File: src/rtl/zif_pkg.sv
// Shared definitions for the ZIF pin controller: opcode values, FSM state
// type and the default pin count.
package zif_pkg;

   localparam int NPINS_DEF = 40;

   localparam logic [7:0] OP_WR_OE   = 8'h01;
   localparam logic [7:0] OP_WR_DATA = 8'h02;
   localparam logic [7:0] OP_RD_PINS = 8'h03;
   localparam logic [7:0] OP_APPLY   = 8'h04;
   localparam logic [7:0] OP_SAFE    = 8'h0F;

   typedef enum logic [2:0] {
      IDLE,
      OPCODE,
      PAYLOAD,
      WAIT_END,
      DISCARD
   } zif_state_t;

endpackage

File: src/rtl/zif_sync_edge.sv
// Multi-flop synchroniser with single-cycle rise/fall pulses.
// Ports:
//   clk, reset   system clock, synchronous active-high reset
//   d            asynchronous input
//   rise, fall   one-clk pulses on a synchronised 0->1 / 1->0 transition
// RST_VAL is the idle level of the input, so releasing reset while the
// input rests at that level produces no spurious edge.
module zif_sync_edge #(
   parameter int   STAGES  = 2,
   parameter logic RST_VAL = 1'b0
) (
   input  logic clk,
   input  logic reset,
   input  logic d,
   output logic rise,
   output logic fall
);

   logic [STAGES-1:0] pipe;
   logic              prev;

   always_ff @(posedge clk) begin
      if (reset) begin
         pipe <= {STAGES{RST_VAL}};
         prev <= RST_VAL;
      end else begin
         pipe <= {pipe[STAGES-2:0], d};
         prev <= pipe[STAGES-1];
      end
   end

   assign rise =  pipe[STAGES-1] & ~prev;
   assign fall = ~pipe[STAGES-1] &  prev;

endmodule

File: src/rtl/zif_pin_ctrl.sv
// Serial-configured tristate controller for a bank of ZIF pins.
// The host shifts an 8-bit opcode plus payload in SPI mode 0; write data is
// staged and only reaches the pins through an APPLY frame, so the pins are
// always updated as a whole vector.
// Ports:
//   clk, reset          system clock (>= 8x sck), synchronous active-high reset
//   sck, ss_n, mosi     serial link from host (asynchronous to clk)
//   miso, miso_oe       serial data to host and its tristate enable
//   pin_in              pin input buffers
//   pin_oe, pin_out     per-pin drive enable and drive value
//   err                 sticky frame error
//   busy                frame in progress
//
// state    | meaning
// IDLE     | no frame open
// OPCODE   | shifting in the 8 opcode bits
// PAYLOAD  | shifting NPINS payload bits (write) or shifting out pin_snap (read)
// WAIT_END | frame complete, waiting for ss_n to rise to commit
// DISCARD  | bad frame, absorb bits until ss_n rises
module zif_pin_ctrl
   import zif_pkg::*;
#(
   parameter int NPINS       = NPINS_DEF,
   parameter int SYNC_STAGES = 2
) (
   input  logic             clk,
   input  logic             reset,
   input  logic             sck,
   input  logic             ss_n,
   input  logic             mosi,
   output logic             miso,
   output logic             miso_oe,
   input  logic [NPINS-1:0] pin_in,
   output logic [NPINS-1:0] pin_oe,
   output logic [NPINS-1:0] pin_out,
   output logic             err,
   output logic             busy
);

   localparam int CW = $clog2(NPINS + 1);
   localparam logic [CW-1:0] CNT_LAST = CW'(NPINS - 1);
   localparam logic [CW-1:0] CNT_MAX  = CW'(NPINS);

   logic sck_rise, sck_fall, ss_rise, ss_fall;
   logic [SYNC_STAGES-1:0]            mosi_pipe;
   logic [SYNC_STAGES-1:0][NPINS-1:0] pin_pipe;
   logic                              mosi_s;
   logic [NPINS-1:0]                  pin_s;

   zif_sync_edge #(.STAGES(SYNC_STAGES), .RST_VAL(1'b0)) u_sck_sync (
      .clk(clk), .reset(reset), .d(sck), .rise(sck_rise), .fall(sck_fall)
   );

   zif_sync_edge #(.STAGES(SYNC_STAGES), .RST_VAL(1'b1)) u_ss_sync (
      .clk(clk), .reset(reset), .d(ss_n), .rise(ss_rise), .fall(ss_fall)
   );

   always_ff @(posedge clk) begin
      if (reset) begin
         mosi_pipe <= '0;
         pin_pipe  <= '0;
      end else begin
         mosi_pipe <= {mosi_pipe[SYNC_STAGES-2:0], mosi};
         pin_pipe  <= {pin_pipe[SYNC_STAGES-2:0], pin_in};
      end
   end

   assign mosi_s = mosi_pipe[SYNC_STAGES-1];
   assign pin_s  = pin_pipe[SYNC_STAGES-1];

   zif_state_t       state, st_b;
   logic [7:0]       op_sr, op_b;
   logic [2:0]       op_cnt, op_cnt_b;
   logic [CW-1:0]    bit_cnt, bit_cnt_b;
   logic [NPINS-1:0] staging, stage_b;
   logic [NPINS-1:0] pin_snap;
   logic [NPINS-1:0] shadow_oe, shadow_out;
   logic             err_b, snap_load;

   // Effect of this cycle's sck_rise alone. The frame-end logic below works
   // from these values, so a bit landing in the same cycle as ss_rise is
   // absorbed before the commit decision.
   always_comb begin
      st_b      = state;
      op_b      = op_sr;
      op_cnt_b  = op_cnt;
      bit_cnt_b = bit_cnt;
      stage_b   = staging;
      err_b     = err;
      snap_load = 1'b0;
      if (sck_rise) begin
         case (state)
            OPCODE: begin
               op_b     = {op_sr[6:0], mosi_s};
               op_cnt_b = op_cnt + 3'd1;
               if (op_cnt == 3'd7) begin
                  bit_cnt_b = '0;
                  case (op_b)
                     OP_WR_OE, OP_WR_DATA: st_b = PAYLOAD;
                     OP_RD_PINS: begin
                        st_b      = PAYLOAD;
                        snap_load = 1'b1;
                     end
                     OP_APPLY, OP_SAFE: st_b = WAIT_END;
                     default: st_b = DISCARD;
                  endcase
               end
            end
            PAYLOAD: begin
               stage_b = {staging[NPINS-2:0], mosi_s};
               if (bit_cnt != CNT_MAX) bit_cnt_b = bit_cnt + CW'(1);
               if (bit_cnt == CNT_LAST) st_b = WAIT_END;
            end
            WAIT_END: begin
               err_b = 1'b1;
               st_b  = DISCARD;
            end
            default: ;
         endcase
      end
   end

   always_ff @(posedge clk) begin
      if (reset) begin
         state      <= IDLE;
         op_sr      <= '0;
         op_cnt     <= '0;
         bit_cnt    <= '0;
         staging    <= '0;
         pin_snap   <= '0;
         shadow_oe  <= '0;
         shadow_out <= '0;
         pin_oe     <= '0;
         pin_out    <= '0;
         miso       <= 1'b0;
         miso_oe    <= 1'b0;
         err        <= 1'b0;
         busy       <= 1'b0;
      end else if (ss_fall) begin
         // Also restarts a frame whose ss_rise was never seen.
         state   <= OPCODE;
         op_cnt  <= '0;
         bit_cnt <= '0;
         busy    <= 1'b1;
         miso_oe <= 1'b1;
         miso    <= 1'b0;
      end else if (ss_rise) begin
         state   <= IDLE;
         op_cnt  <= '0;
         bit_cnt <= '0;
         busy    <= 1'b0;
         miso_oe <= 1'b0;
         miso    <= 1'b0;
         err     <= err_b;
         case (st_b)
            OPCODE, PAYLOAD, DISCARD: err <= 1'b1;
            WAIT_END: begin
               case (op_b)
                  OP_WR_OE:   shadow_oe  <= stage_b;
                  OP_WR_DATA: shadow_out <= stage_b;
                  OP_APPLY: begin
                     pin_oe  <= shadow_oe;
                     pin_out <= shadow_out;
                     err     <= 1'b0;
                  end
                  OP_SAFE: begin
                     pin_oe    <= '0;
                     shadow_oe <= '0;
                  end
                  default: ;
               endcase
            end
            default: ;
         endcase
      end else begin
         state   <= st_b;
         op_sr   <= op_b;
         op_cnt  <= op_cnt_b;
         bit_cnt <= bit_cnt_b;
         staging <= stage_b;
         err     <= err_b;
         if (snap_load) begin
            pin_snap <= pin_s;
         end else if (sck_fall && state == PAYLOAD && op_sr == OP_RD_PINS) begin
            miso     <= pin_snap[NPINS-1];
            pin_snap <= {pin_snap[NPINS-2:0], 1'b0};
         end
      end
   end

endmodule

File: config.mk
export PLATFORM = ihp-sg13g2
export DESIGN_NAME = zif_pin_ctrl
export DESIGN_NICKNAME = d
export VERILOG_FILES = /design/src/rtl/zif_pkg.sv /design/src/rtl/zif_sync_edge.sv /design/src/rtl/zif_pin_ctrl.sv
export SDC_FILE = /design/constraint.sdc
export NUM_CORES = 1
export LEC_CHECK = 0
export ABC_AREA = 1
export BUFFER_PORTS_ARGS = -buffer_cell sg13g2_buf_2
export CAP_MARGIN = 5
export CORE_MARGIN = 20
export CORE_UTILIZATION = 53
export DETAILED_ROUTE_END_ITERATION = 10
export HOLD_SLACK_MARGIN = 0.1
export PLACE_DENSITY_LB_ADDON = 0.1
export SETUP_SLACK_MARGIN = 0.15
export SYNTH_ARGS = -nofsm -noshare
export SYNTH_HDL_FRONTEND = slang
export SYNTH_SLANG_ARGS = --single-unit
File: constraint.sdc
create_clock -name clk -period 1.47 [get_ports clk]
set_clock_uncertainty 0.05 [all_clocks]
set_input_delay 0.147 -clock clk [delete_from_list [all_inputs] [get_ports clk]]
set_output_delay 0.147 -clock clk [all_outputs]
set_load 0.1 [all_outputs]
# == Yosys cells after proc, flatten, opt, wreduce, memory -nomap -nowiden ==
# Index checks and enable logic that the tools add are counted.
# classes
muxes,29
bitwise_logic,11
n_addsub,2
eq_ne,22
n_reduce_logical,20
# ops
operator,count
40-bit two-way mux,4
40-bit one-hot mux with 2 select lines,2
"8-bit by 2-bit == test with 1-bit output, second input constant",4
4-bit AND reduction,5
"8-bit by 1-bit == test with 1-bit output, second input constant",2
"8-bit by 3-bit == test with 1-bit output, second input constant",2
"8-bit by 4-bit == test with 1-bit output, second input constant",2
8-bit two-way mux,2
"3-bit by 2-bit == test with 1-bit output, second input constant",4
1-bit two-way mux,12
6-bit two-way mux,2
6-bit one-hot mux with 2 select lines,1
2-bit nonzero test,5
3-bit two-way mux,3
3-bit one-hot mux with 3 select lines,1
3-bit OR reduction,3
1-bit inverter,7
"6-bit by 1-bit adder with 6-bit output, second input constant",1
"3-bit by 1-bit == test with 1-bit output, second input constant",2
"3-bit == test, second input constant",2
"6-bit == test, second input constant",1
"6-bit inequality test, second input constant",1
3-bit one-hot mux with 2 select lines,1
2-bit AND reduction,3
7 further kinds,12
# word_totals
wordCells,105
ff_bits,351
out_inout_bits,84
inputBits,45

# == Logic depth before layout (Yosys ltp) ==
# Gate-level depths: netlist of run 1.
# logic_depth
word_depth,10
mapped_depth,17
depth_no_buf,14

# == Hierarchy ==
# Synthesis of run 1 repeated with hierarchy kept, for this count alone.
# hier_totals
cells_unflattened,1724
area_unflattened_um2,29278.9
# by_module_without_submodules
module,area_each_um2,cells_each,n_inst,seq_area_each_um2
zif_pin_ctrl,28789.0,1697,1,16901.1
zif_sync_edge (u_ss_sync),248.6,14,1,147.0
zif_sync_edge (u_sck_sync),241.3,13,1,147.0

# == Worst setup path after synthesis of run 1 ==
# OpenSTA, ideal clock, no wires.
# synth_path
kind,register to register
startpoint,register state[0]
endpoint,register shadow_oe[36]
arrival_time_ns,1.411
slack_ns,-0.117
path_buffers,3
path_stages_with_launch,15
setup_ns,0.126
required_time_ns,1.294
synth_period_minus_slack_ns,1.587
path_cell_list,dfrbpq_1 -> inv_2 -> nor3_2 -> nand2_2 -> buf_4 -> o21ai_1 -> nand2_1 -> nor2_2 -> nand2_2 -> nand2_2 -> nand2_2 -> buf_4 -> buf_8 -> nand2_1 -> a21oi_1
# synth_via
elab_chain_len,6
word_cells_on_any_way,17
cone_classes,eq/ne: 6; mux: 9; reduce/logical: 2
# synth_lines
element,line,rtl
start: declaration,zif_pin_ctrl.sv:71,"zif_state_t state, st_b;"
start signal: assignment,zif_pin_ctrl.sv:176,state <= st_b;
3-bit by 1-bit == test with 1-bit output,zif_pin_ctrl.sv:92,case (state)
8-bit two-way mux,zif_pin_ctrl.sv:92,
8-bit two-way mux,zif_pin_ctrl.sv:91,if (sck_rise) begin
8-bit by 4-bit == test with 1-bit output or 8-bit by 1-bit == test with 1-bit output (tied branches),zif_pin_ctrl.sv:158,case (op_b)
2-bit nonzero test (no line),-,
4-bit AND reduction (no line),-,
end signal: assignment,zif_pin_ctrl.sv:159,OP_WR_OE: shadow_oe <= stage_b;
end: declaration,zif_pin_ctrl.sv:77,"logic [NPINS-1:0] shadow_oe, shadow_out;"
# Several ways; a longest one is shown, not always the timed one.
# A chain may end at the register's enable or synchronous reset.

# == Final worst setup path of run 1 ==
# layout_path
startpoint,register u_sck_sync.pipe[1]
endpoint,register pin_oe[29]
# layout_via
elab_chain_len,5
word_cells_on_any_way,9
cone_classes,eq/ne: 3; mux: 3; bitwise: 1; reduce/logical: 2
# layout_lines
element,line,rtl
start: declaration,zif_sync_edge.sv:19,logic [STAGES-1:0] pipe;
start signal: assignment,zif_sync_edge.sv:24,pipe <= {STAGES{RST_VAL}};
start signal: assignment,zif_sync_edge.sv:27,"pipe <= {pipe[STAGES-2:0], d};"
1-bit AND *,zif_sync_edge.sv:32,assign rise = pipe[STAGES-1] & ~prev;
8-bit two-way mux,zif_pin_ctrl.sv:91,
8-bit by 4-bit == test with 1-bit output or 8-bit by 3-bit == test with 1-bit output (tied branches),zif_pin_ctrl.sv:158,
2-bit nonzero test (no line),-,
4-bit AND reduction (no line),-,
end signal: assignment,zif_pin_ctrl.sv:162,pin_oe <= shadow_oe;
end: declaration,zif_pin_ctrl.sv:34,"output logic [NPINS-1:0] pin_oe,"
# Mark *: on every way between the ends. The rest lies on a longest branch, timed or not.

==> run_results.csv, run 1 <==
group,metric,value,unit
run_status,status,"complete, but fails checks",
run_status,violations,"negative setup slack",
logic_synthesis,synth.most_common_cell,"dfrbpq_1",
cts,numCtsBuffers,53,
die,tap_cells,0,
cts,cts_tree,"done",
global_route,grt_usage,0.09985,
setup_path,max_stage_delay,0.18,ns
logic_synthesis,syn_area_per_cell,16.88,sq um
setup_path,startpoint_type,"flop",
route,vias,13730,
hold_path,min_path_type,"primary input to flop",
power_and_ir_drop,p_sw,3428,uW
logic_synthesis,syn_area,0.02851,sq mm
setup_path,startpoint,"u_sck_sync.pipe[1]",
logic_synthesis,synthSimpleGateAreaFrac,0.2197,
cells_and_area,finalNonFillerCells,2594,
logic_synthesis,seq_area_frac_synth,0.6031,
global_route,grt_use_metal4,0.001054,
route,drc_errors,0,
die,start_util,0.5434,
cts,cts_buffer_depth,3,
timing,drv_fanout,0,
logic_synthesis,synth_compound_area_frac,0.1242,
cts,cts-root-buf,"buf_8",
cts,numClockSinks,351,
setup_path,r2r-start,"u_sck_sync.pipe[1]",
global_route,globalRouteOverflowTotal,0,
logic_synthesis,synth_common_cells,"351 x dfrbpq_1, 272 x a21oi_1, 230 x nand2_1, 205 x nor2b_1, 144 x nor2_1",
setup_path,path_cells,"inv_2, nor2_2, nand2_2, buf_8, o21ai_1, buf_1, nand2_2, buf_1, nand3b_1, nand2_2, nand2_2, buf_8, buf_16, nand2_2, a21oi_2",
timing,holdWs,0.1271,ns
cells_and_area,diodes,0,
timing,setup-tns-final,-49.54,ns
cts,worstSkewPairLatency,0.32,ns
power_and_ir_drop,p_total,22280,uW
route,wl,61020,um
setup_path,critical_path.top_delay_family,"simple AND/OR/NAND/NOR gates",
logic_synthesis,synth_cells,1689,
die,io-pin-count,129,
global_route,grt_util_metal3,0.1642,
global_route,top_usage_layer,"Metal2",
die,die_h,271.9,um
timing,drv_slew,0,
route,first_iter_violations,567,
placed_design,gp_congestion,0.5058,
cts,clk_pin_slew,0.03,ns
logic_synthesis,synth-seq-cells,351,
timing,relSlewSlack,0.8913,
placed_design,dp_cells,2402,
route,wl_metal3,26180,um
global_route,grt_start_max_net_pins,9,
power_and_ir_drop,leakage,1.008,uW
route,wl_metal4,1797,um
cells_and_area,area_delta_synth_final,47.75,%
flow_run,drv_cap,0,
route,vias_per_cell,5.292,
power_and_ir_drop,p_per_area,528.8,mW/mm^2
logic_synthesis,synth_cell_type_count,25,
power_and_ir_drop,swShare,0.1539,
global_route,antenna_found_initial,0,
setup_path,crit_fanout,8,
placed_design,dp_hpwl,41420,um
cts,cts.htree.levels,3,
setup_path,crit_required,1.61,ns
timing,timing.final.ws_setup,-0.3063,ns
cells_and_area,fin_nets,2636,
setup_path,path_buf_inv,6,
route,wl_per_cell,23.52,um
timing,hold_viol_final,0,
global_route,grt_pass1_vias,14050,
global_route,grt_pass1_wl,89610,um
setup_path,worstSetupPathType,"flop to flop",
route,wl_metal2,32990,um
logic_synthesis,synthXorXnorAreaFrac,0,
timing,rsz0062_at_grt,"yes",
logic_synthesis,synth_top_area_cell,"dfrbpq_1",
placed_design,portBuffers,128,
die,die-area,0.07395,sq mm
cells_and_area,drive_gt1_frac,0.3234,
setup_path,worstPathArrival,1.92,ns
die,dieWidth,271.9,um
hold_path,hold_path_startpoint,"reset",
timing,min_period,1.776,ns
logic_synthesis,ys_warn_count,1,
timing,max_freq,563.0,MHz
setup_path,slowest_stage,"dfrbpq_1",
die,rows,60,
setup_path,setup.worst_path.end_class,"flop",
timing,setup_viol,220,
global_route,grtUsagemetal2,0.2419,
timing,post-route-period-util,1.208,
power_and_ir_drop,p_int,18850,uW
timing,worst_pin_slew,0.2727,ns
logic_synthesis,synth-main-ff-cell,"dfrbpq_1",
placed_design,place_ws,-0.2636,ns
logic_synthesis,synth_top_area_frac,0.6031,
route,final_antenna_net_count,0,
logic_synthesis,muxShareOfSynthArea,0,
route,first_pass_iters,5,
power_and_ir_drop,combPwrFrac,0.052,
setup_path,critPathMostFrequentCell,"nand2_2",
power_and_ir_drop,seq_power_share,0.593,
power_and_ir_drop,clkPwrFrac,0.354,
logic_synthesis,synth_comb_area_leader,"simple AND/OR/NAND/NOR gates",
die,core,0.05247,sq mm
logic_synthesis,synth.top_cells.by_area,"dfrbpq_1 60%, a21oi_1 8.7%, nor2b_1 6.5%, nand2_1 5.9%, o21ai_1 3.7%",
power_and_ir_drop,ir_drop,0.01226,V
[power groups by stage]
stage	logic, uW	registers, uW	clock network, uW
2_1_floorplan	529	13300	0
3_3_place_gp	858	13300	0
3_5_place_dp	877	13300	0
4_1_cts	1040	13200	7940
5_1_grt	1280	13200	8270
6_report	1170	13200	7900
[final timing paths]
check / cells past startpoint / slack [ns] / end
worst min register to register: 1 / 0.21 / pin_s[37]
worst max register to register: 15 / -0.31 / pin_oe[29]
worst min-delay path: 4 / 0.13 / pin_pipe[2]
worst max-delay path: 15 / -0.31 / pin_oe[29]
[layer usage]
metal,vias up,share of wire
Metal3,318,0.43
Metal5,-,0.00069
Metal2,6098,0.54
Metal4,3,0.029
Metal1,7308,-
[registers in the layout (all words and copies together), names as in the netlist, 6 cells and up]
| name | count |
|---|---|
| pin_s | 40 |
| staging | 40 |
| shadow_out | 40 |
| shadow_oe | 40 |
| pin_out | 40 |
| pin_oe | 40 |
| op_sr | 8 |
| bit_cnt | 6 |
| pin_snap | 40 |
| pin_pipe | 40 |
[layout make-up]
cell class	instances	area, sq um
sequential	351	17200
multi-input combinational	1148	11840
fill	1986	10350
timing repair buffer	627	7769
tie	351	2547
clock buffer	57	2390
inverter	59	377.4
clock inverter	1	5.443
[cell usage in the layout (no fill, tap or decap), types with 34 or more instances in the layout]
master and instances:
tiehi 351, dfrbpq_1 348, buf_1 258, buf_2 208
nor2b_1 166, a21oi_2 151, nand2_2 141, a21oi_1 121
o21ai_1 116, nand2_1 103, nor2_1 89, buf_16 81
buf_8 72, nor2_2 57, nand3_1 57, nor3_2 55
inv_1 50, dlygate4sd3_1 46, nor2b_2 39, nor3_1 34
[metrics by stage]
stage / utilization / cell area (sq um)
floorplan: - / 31270
detailed placement: 0.6617 / 34720
finish: 0.8028 / 42120
global route: 0.8028 / 42120
CTS: 0.7525 / 39490
global placement: 0.6613 / 34700
[worst register-to-register path, stage delays in order (launching register included)]
cell and delay, ns:
dfrbpq_1 0.18, inv_2 0.04, nor2_2 0.13, nand2_2 0.14, buf_8 0.11, o21ai_1 0.15, buf_1 0.12, nand2_2 0.07
buf_1 0.08, nand3b_1 0.11, nand2_2 0.06, nand2_2 0.10, buf_8 0.12, buf_16 0.09, nand2_2 0.04, a21oi_2 0.06
[what timing repair did]
| action | in CTS | in global routing |
|---|---|---|
| setup buffers | 48 | 40 |
| resized for setup | 229 | 381 |
| endpoints found under the hold margin | 45 | 0 |
| hold buffers | 46 | 0 |
| pin swaps | 60 | 132 |
| setup endpoints to repair | 246 | 251 |
[cell families after synthesis]
family,Yosys count
other cells,1
flops,351
buf+inv,189
compound gates,390
simple gates,758
Power figures use the tool's default switching activity.
==> run 2: changes to the inputs <==
Settings changed: BUFFER_PORTS_ARGS -buffer_cell sg13g2_buf_2 to default, CORE_MARGIN 20 to default, CORE_UTILIZATION 53 to 55, DONT_BUFFER_PORTS from default to 1, SYNTH_HIERARCHICAL from default to 1.
==> run_results.csv, run 2 <==
group,metric,value,unit
timing,post-route-period-util,1.266,
route,vias,14040,
power_and_ir_drop,ir_drop,0.01613,V
cells_and_area,fin_nets,2644,
die,io-pin-count,129,
placed_design,place_ws,-0.3766,ns
cts,numCtsBuffers,53,
timing,max_freq,537.2,MHz
setup_path,setup.worst_path.end_class,"flop",
setup_path,slowest_stage,"dfrbpq_2",
route,final_antenna_net_count,0,
placed_design,portBuffers,0,
setup_path,worstPathArrival,2.02,ns
power_and_ir_drop,clkPwrFrac,0.356,
timing,relSlewSlack,0.8134,
cts,cts-root-buf,"buf_8",
setup_path,path_cells,"inv_4, nor2_2, inv_2, nor2_2, nand2_2, buf_8, buf_8, nand2b_1, o21ai_1, buf_1, buf_1, buf_1, buf_1, buf_1, buf_1, buf_1, buf_1, buf_1, buf_1, buf_1, buf_1, buf_1, buf_1, a21oi_1",
setup_path,critical_path.top_delay_family,"buffers and inverters",
cells_and_area,diodes,0,
logic_synthesis,synth_common_cells,"351 x dfrbpq_1, 202 x nor2b_1, 178 x a21oi_1, 175 x nor2_1, 159 x nand2_1",
run_status,violations,"negative hold slack, negative setup slack",
cts,clk_pin_slew,0.03,ns
logic_synthesis,synth_top_area_cell,"dfrbpq_1",
power_and_ir_drop,seq_power_share,0.593,
route,drc_errors,0,
timing,holdWs,-0.1518,ns
logic_synthesis,synth_cells,1724,
logic_synthesis,syn_area_per_cell,16.98,sq um
timing,hold_viol_final,81,
logic_synthesis,syn_area,0.02928,sq mm
setup_path,crit_required,1.62,ns
logic_synthesis,ys_warn_count,5,
power_and_ir_drop,p_int,18860,uW
die,core,0.05225,sq mm
cells_and_area,drive_gt1_frac,0.1998,
placed_design,dp_cells,2375,
timing,setup-tns-final,-54.78,ns
flow_run,drv_cap,0,
logic_synthesis,synth.top_cells.by_area,"dfrbpq_1 59%, nor2b_1 6.3%, a21oi_1 5.5%, o21ai_1 4.4%, nor2_1 4.3%",
global_route,grt_start_max_net_pins,170,
timing,rsz0062_at_grt,"yes",
timing,setup_viol,210,
setup_path,startpoint_type,"flop",
placed_design,dp_hpwl,38890,um
cts,cts_tree,"done",
cts,cts.htree.levels,3,
timing,min_period,1.862,ns
logic_synthesis,synth-seq-cells,351,
power_and_ir_drop,p_sw,3430,uW
setup_path,critPathMostFrequentCell,"buf_1",
die,die-area,0.07061,sq mm
global_route,antenna_found_initial,0,
timing,drv_slew,0,
setup_path,crit_fanout,7,
die,dieWidth,265.7,um
route,wl_per_cell,23.03,um
cts,numClockSinks,351,
cells_and_area,design_area,0.04199,sq mm
logic_synthesis,seq_area_frac_synth,0.5873,
route,first_pass_iters,5,
cells_and_area,final_common_cell,"tiehi",
die,rows,60,
route,first_iter_violations,918,
timing,worst_pin_slew,0.4678,ns
cts,postCtsHoldBufs,130,
global_route,globalRouteOverflowTotal,0,
logic_synthesis,synth_top_area_frac,0.5873,
route,wl,59920,um
cells_and_area,fin_util,0.8036,
power_and_ir_drop,p_per_area,530.9,mW/mm^2
logic_synthesis,synth-main-ff-cell,"dfrbpq_1",
logic_synthesis,synth_cell_type_count,29,
placed_design,placed_area,0.03506,sq mm
setup_path,path_buf_inv,18,
global_route,grt_pass1_vias,14080,
die,start_util,0.5603,
run_status,status,"complete, but fails checks",
cts,cts_buffer_depth,3,
cells_and_area,finalNonFillerCells,2602,
logic_synthesis,synth.most_common_cell,"dfrbpq_1",
power_and_ir_drop,swShare,0.1539,
global_route,grt_usage,0.1082,
cells_and_area,area_delta_synth_final,43.42,%
placed_design,gp_congestion,0.4884,
global_route,grt_pass1_wl,92160,um
cells_and_area,layout_common_cells,"351 x tiehi, 350 x dfrbpq_1, 293 x buf_1",
hold_path,min_path_type,"primary input to flop",
timing,timing.final.ws_setup,-0.3916,ns
power_and_ir_drop,leakage,1.024,uW
cts,worstSkewPairLatency,0.33,ns
timing,drv_fanout,0,
die,tap_cells,0,
setup_path,max_stage_delay,0.19,ns
route,vias_per_cell,5.397,
setup_path,worstSetupPathType,"flop to flop",
power_and_ir_drop,combPwrFrac,0.051,
die,die_h,265.7,um
[run 2: area by class of cell]
class,count,area [sq um]
flip-flops and latches,351,17200
tie cells,351,2547
repair buffers,619,8295
clock inverters,1,5.443
clock buffers,57,2390
inverters,54,330.2
multi-input cells,1169,11230
fillers,1916,10260
[run 2: stage by stage]
stage | hold WS, ns | power, uW
6_report | -0.1518 | 22290
5_1_grt | -0.1125 | 22780
4_1_cts | -0.08525 | 22230
3_5_place_dp | 0.1754 | 14150
3_3_place_gp | 0.1760 | 14120
2_1_floorplan | 0.1504 | 13890
[run 2: metal layers]
layer | wire length (um) | up-vias | GRT usage
Metal4 | 2297 | 2 | 0.004022
Metal5 | 4 | - | 0
Metal1 | - | 7404 | -
Metal3 | 22110 | 364 | 0.1460
Metal2 | 35510 | 6272 | 0.2988
[run 2: cell families after synthesis]
family | count (synthesis) | share of synthesized area
buffers and inverters | 201 | 0.06191
AO/OA/AOI/OAI | 321 | 0.09952
other | 3 | 0.0007436
XOR/XNOR | 2 | 0.0009915
flip-flops | 351 | 0.5873
AND/OR/NAND/NOR | 846 | 0.2496
[run 2: path summary, 6_finish.rpt]
| check | startpoint | to | slack [ns] | cells after the start |
|---|---|---|---|---|
| hold reg to reg | u_ss_sync/pipe[0] | u_ss_sync/pipe[1] | 0.23 | 2 |
| setup reg to reg | u_sck_sync/pipe[1] | op_sr[4] | -0.39 | 24 |
| setup / recovery | u_sck_sync/pipe[1] | op_sr[4] | -0.39 | 24 |
| hold / removal | reset | pin_oe[6] | -0.15 | 1 |
[run 2: power by group through the flow]
stage,logic (uW),clock network [uW],registers [uW]
CTS,1050,7970,13200
global placement,815,0,13300
detailed placement,835,0,13300
floorplan,585,0,13300
global route,1250,8310,13200
finish,1140,7940,13200
[run 2: repair_timing]
item / in CTS / in global routing
setup buffers: 30 / 9
setup endpoints to repair: 254 / 258
endpoints found under the hold margin: 171 / 77
pin swaps: 46 / 67
resized for setup: 121 / 209
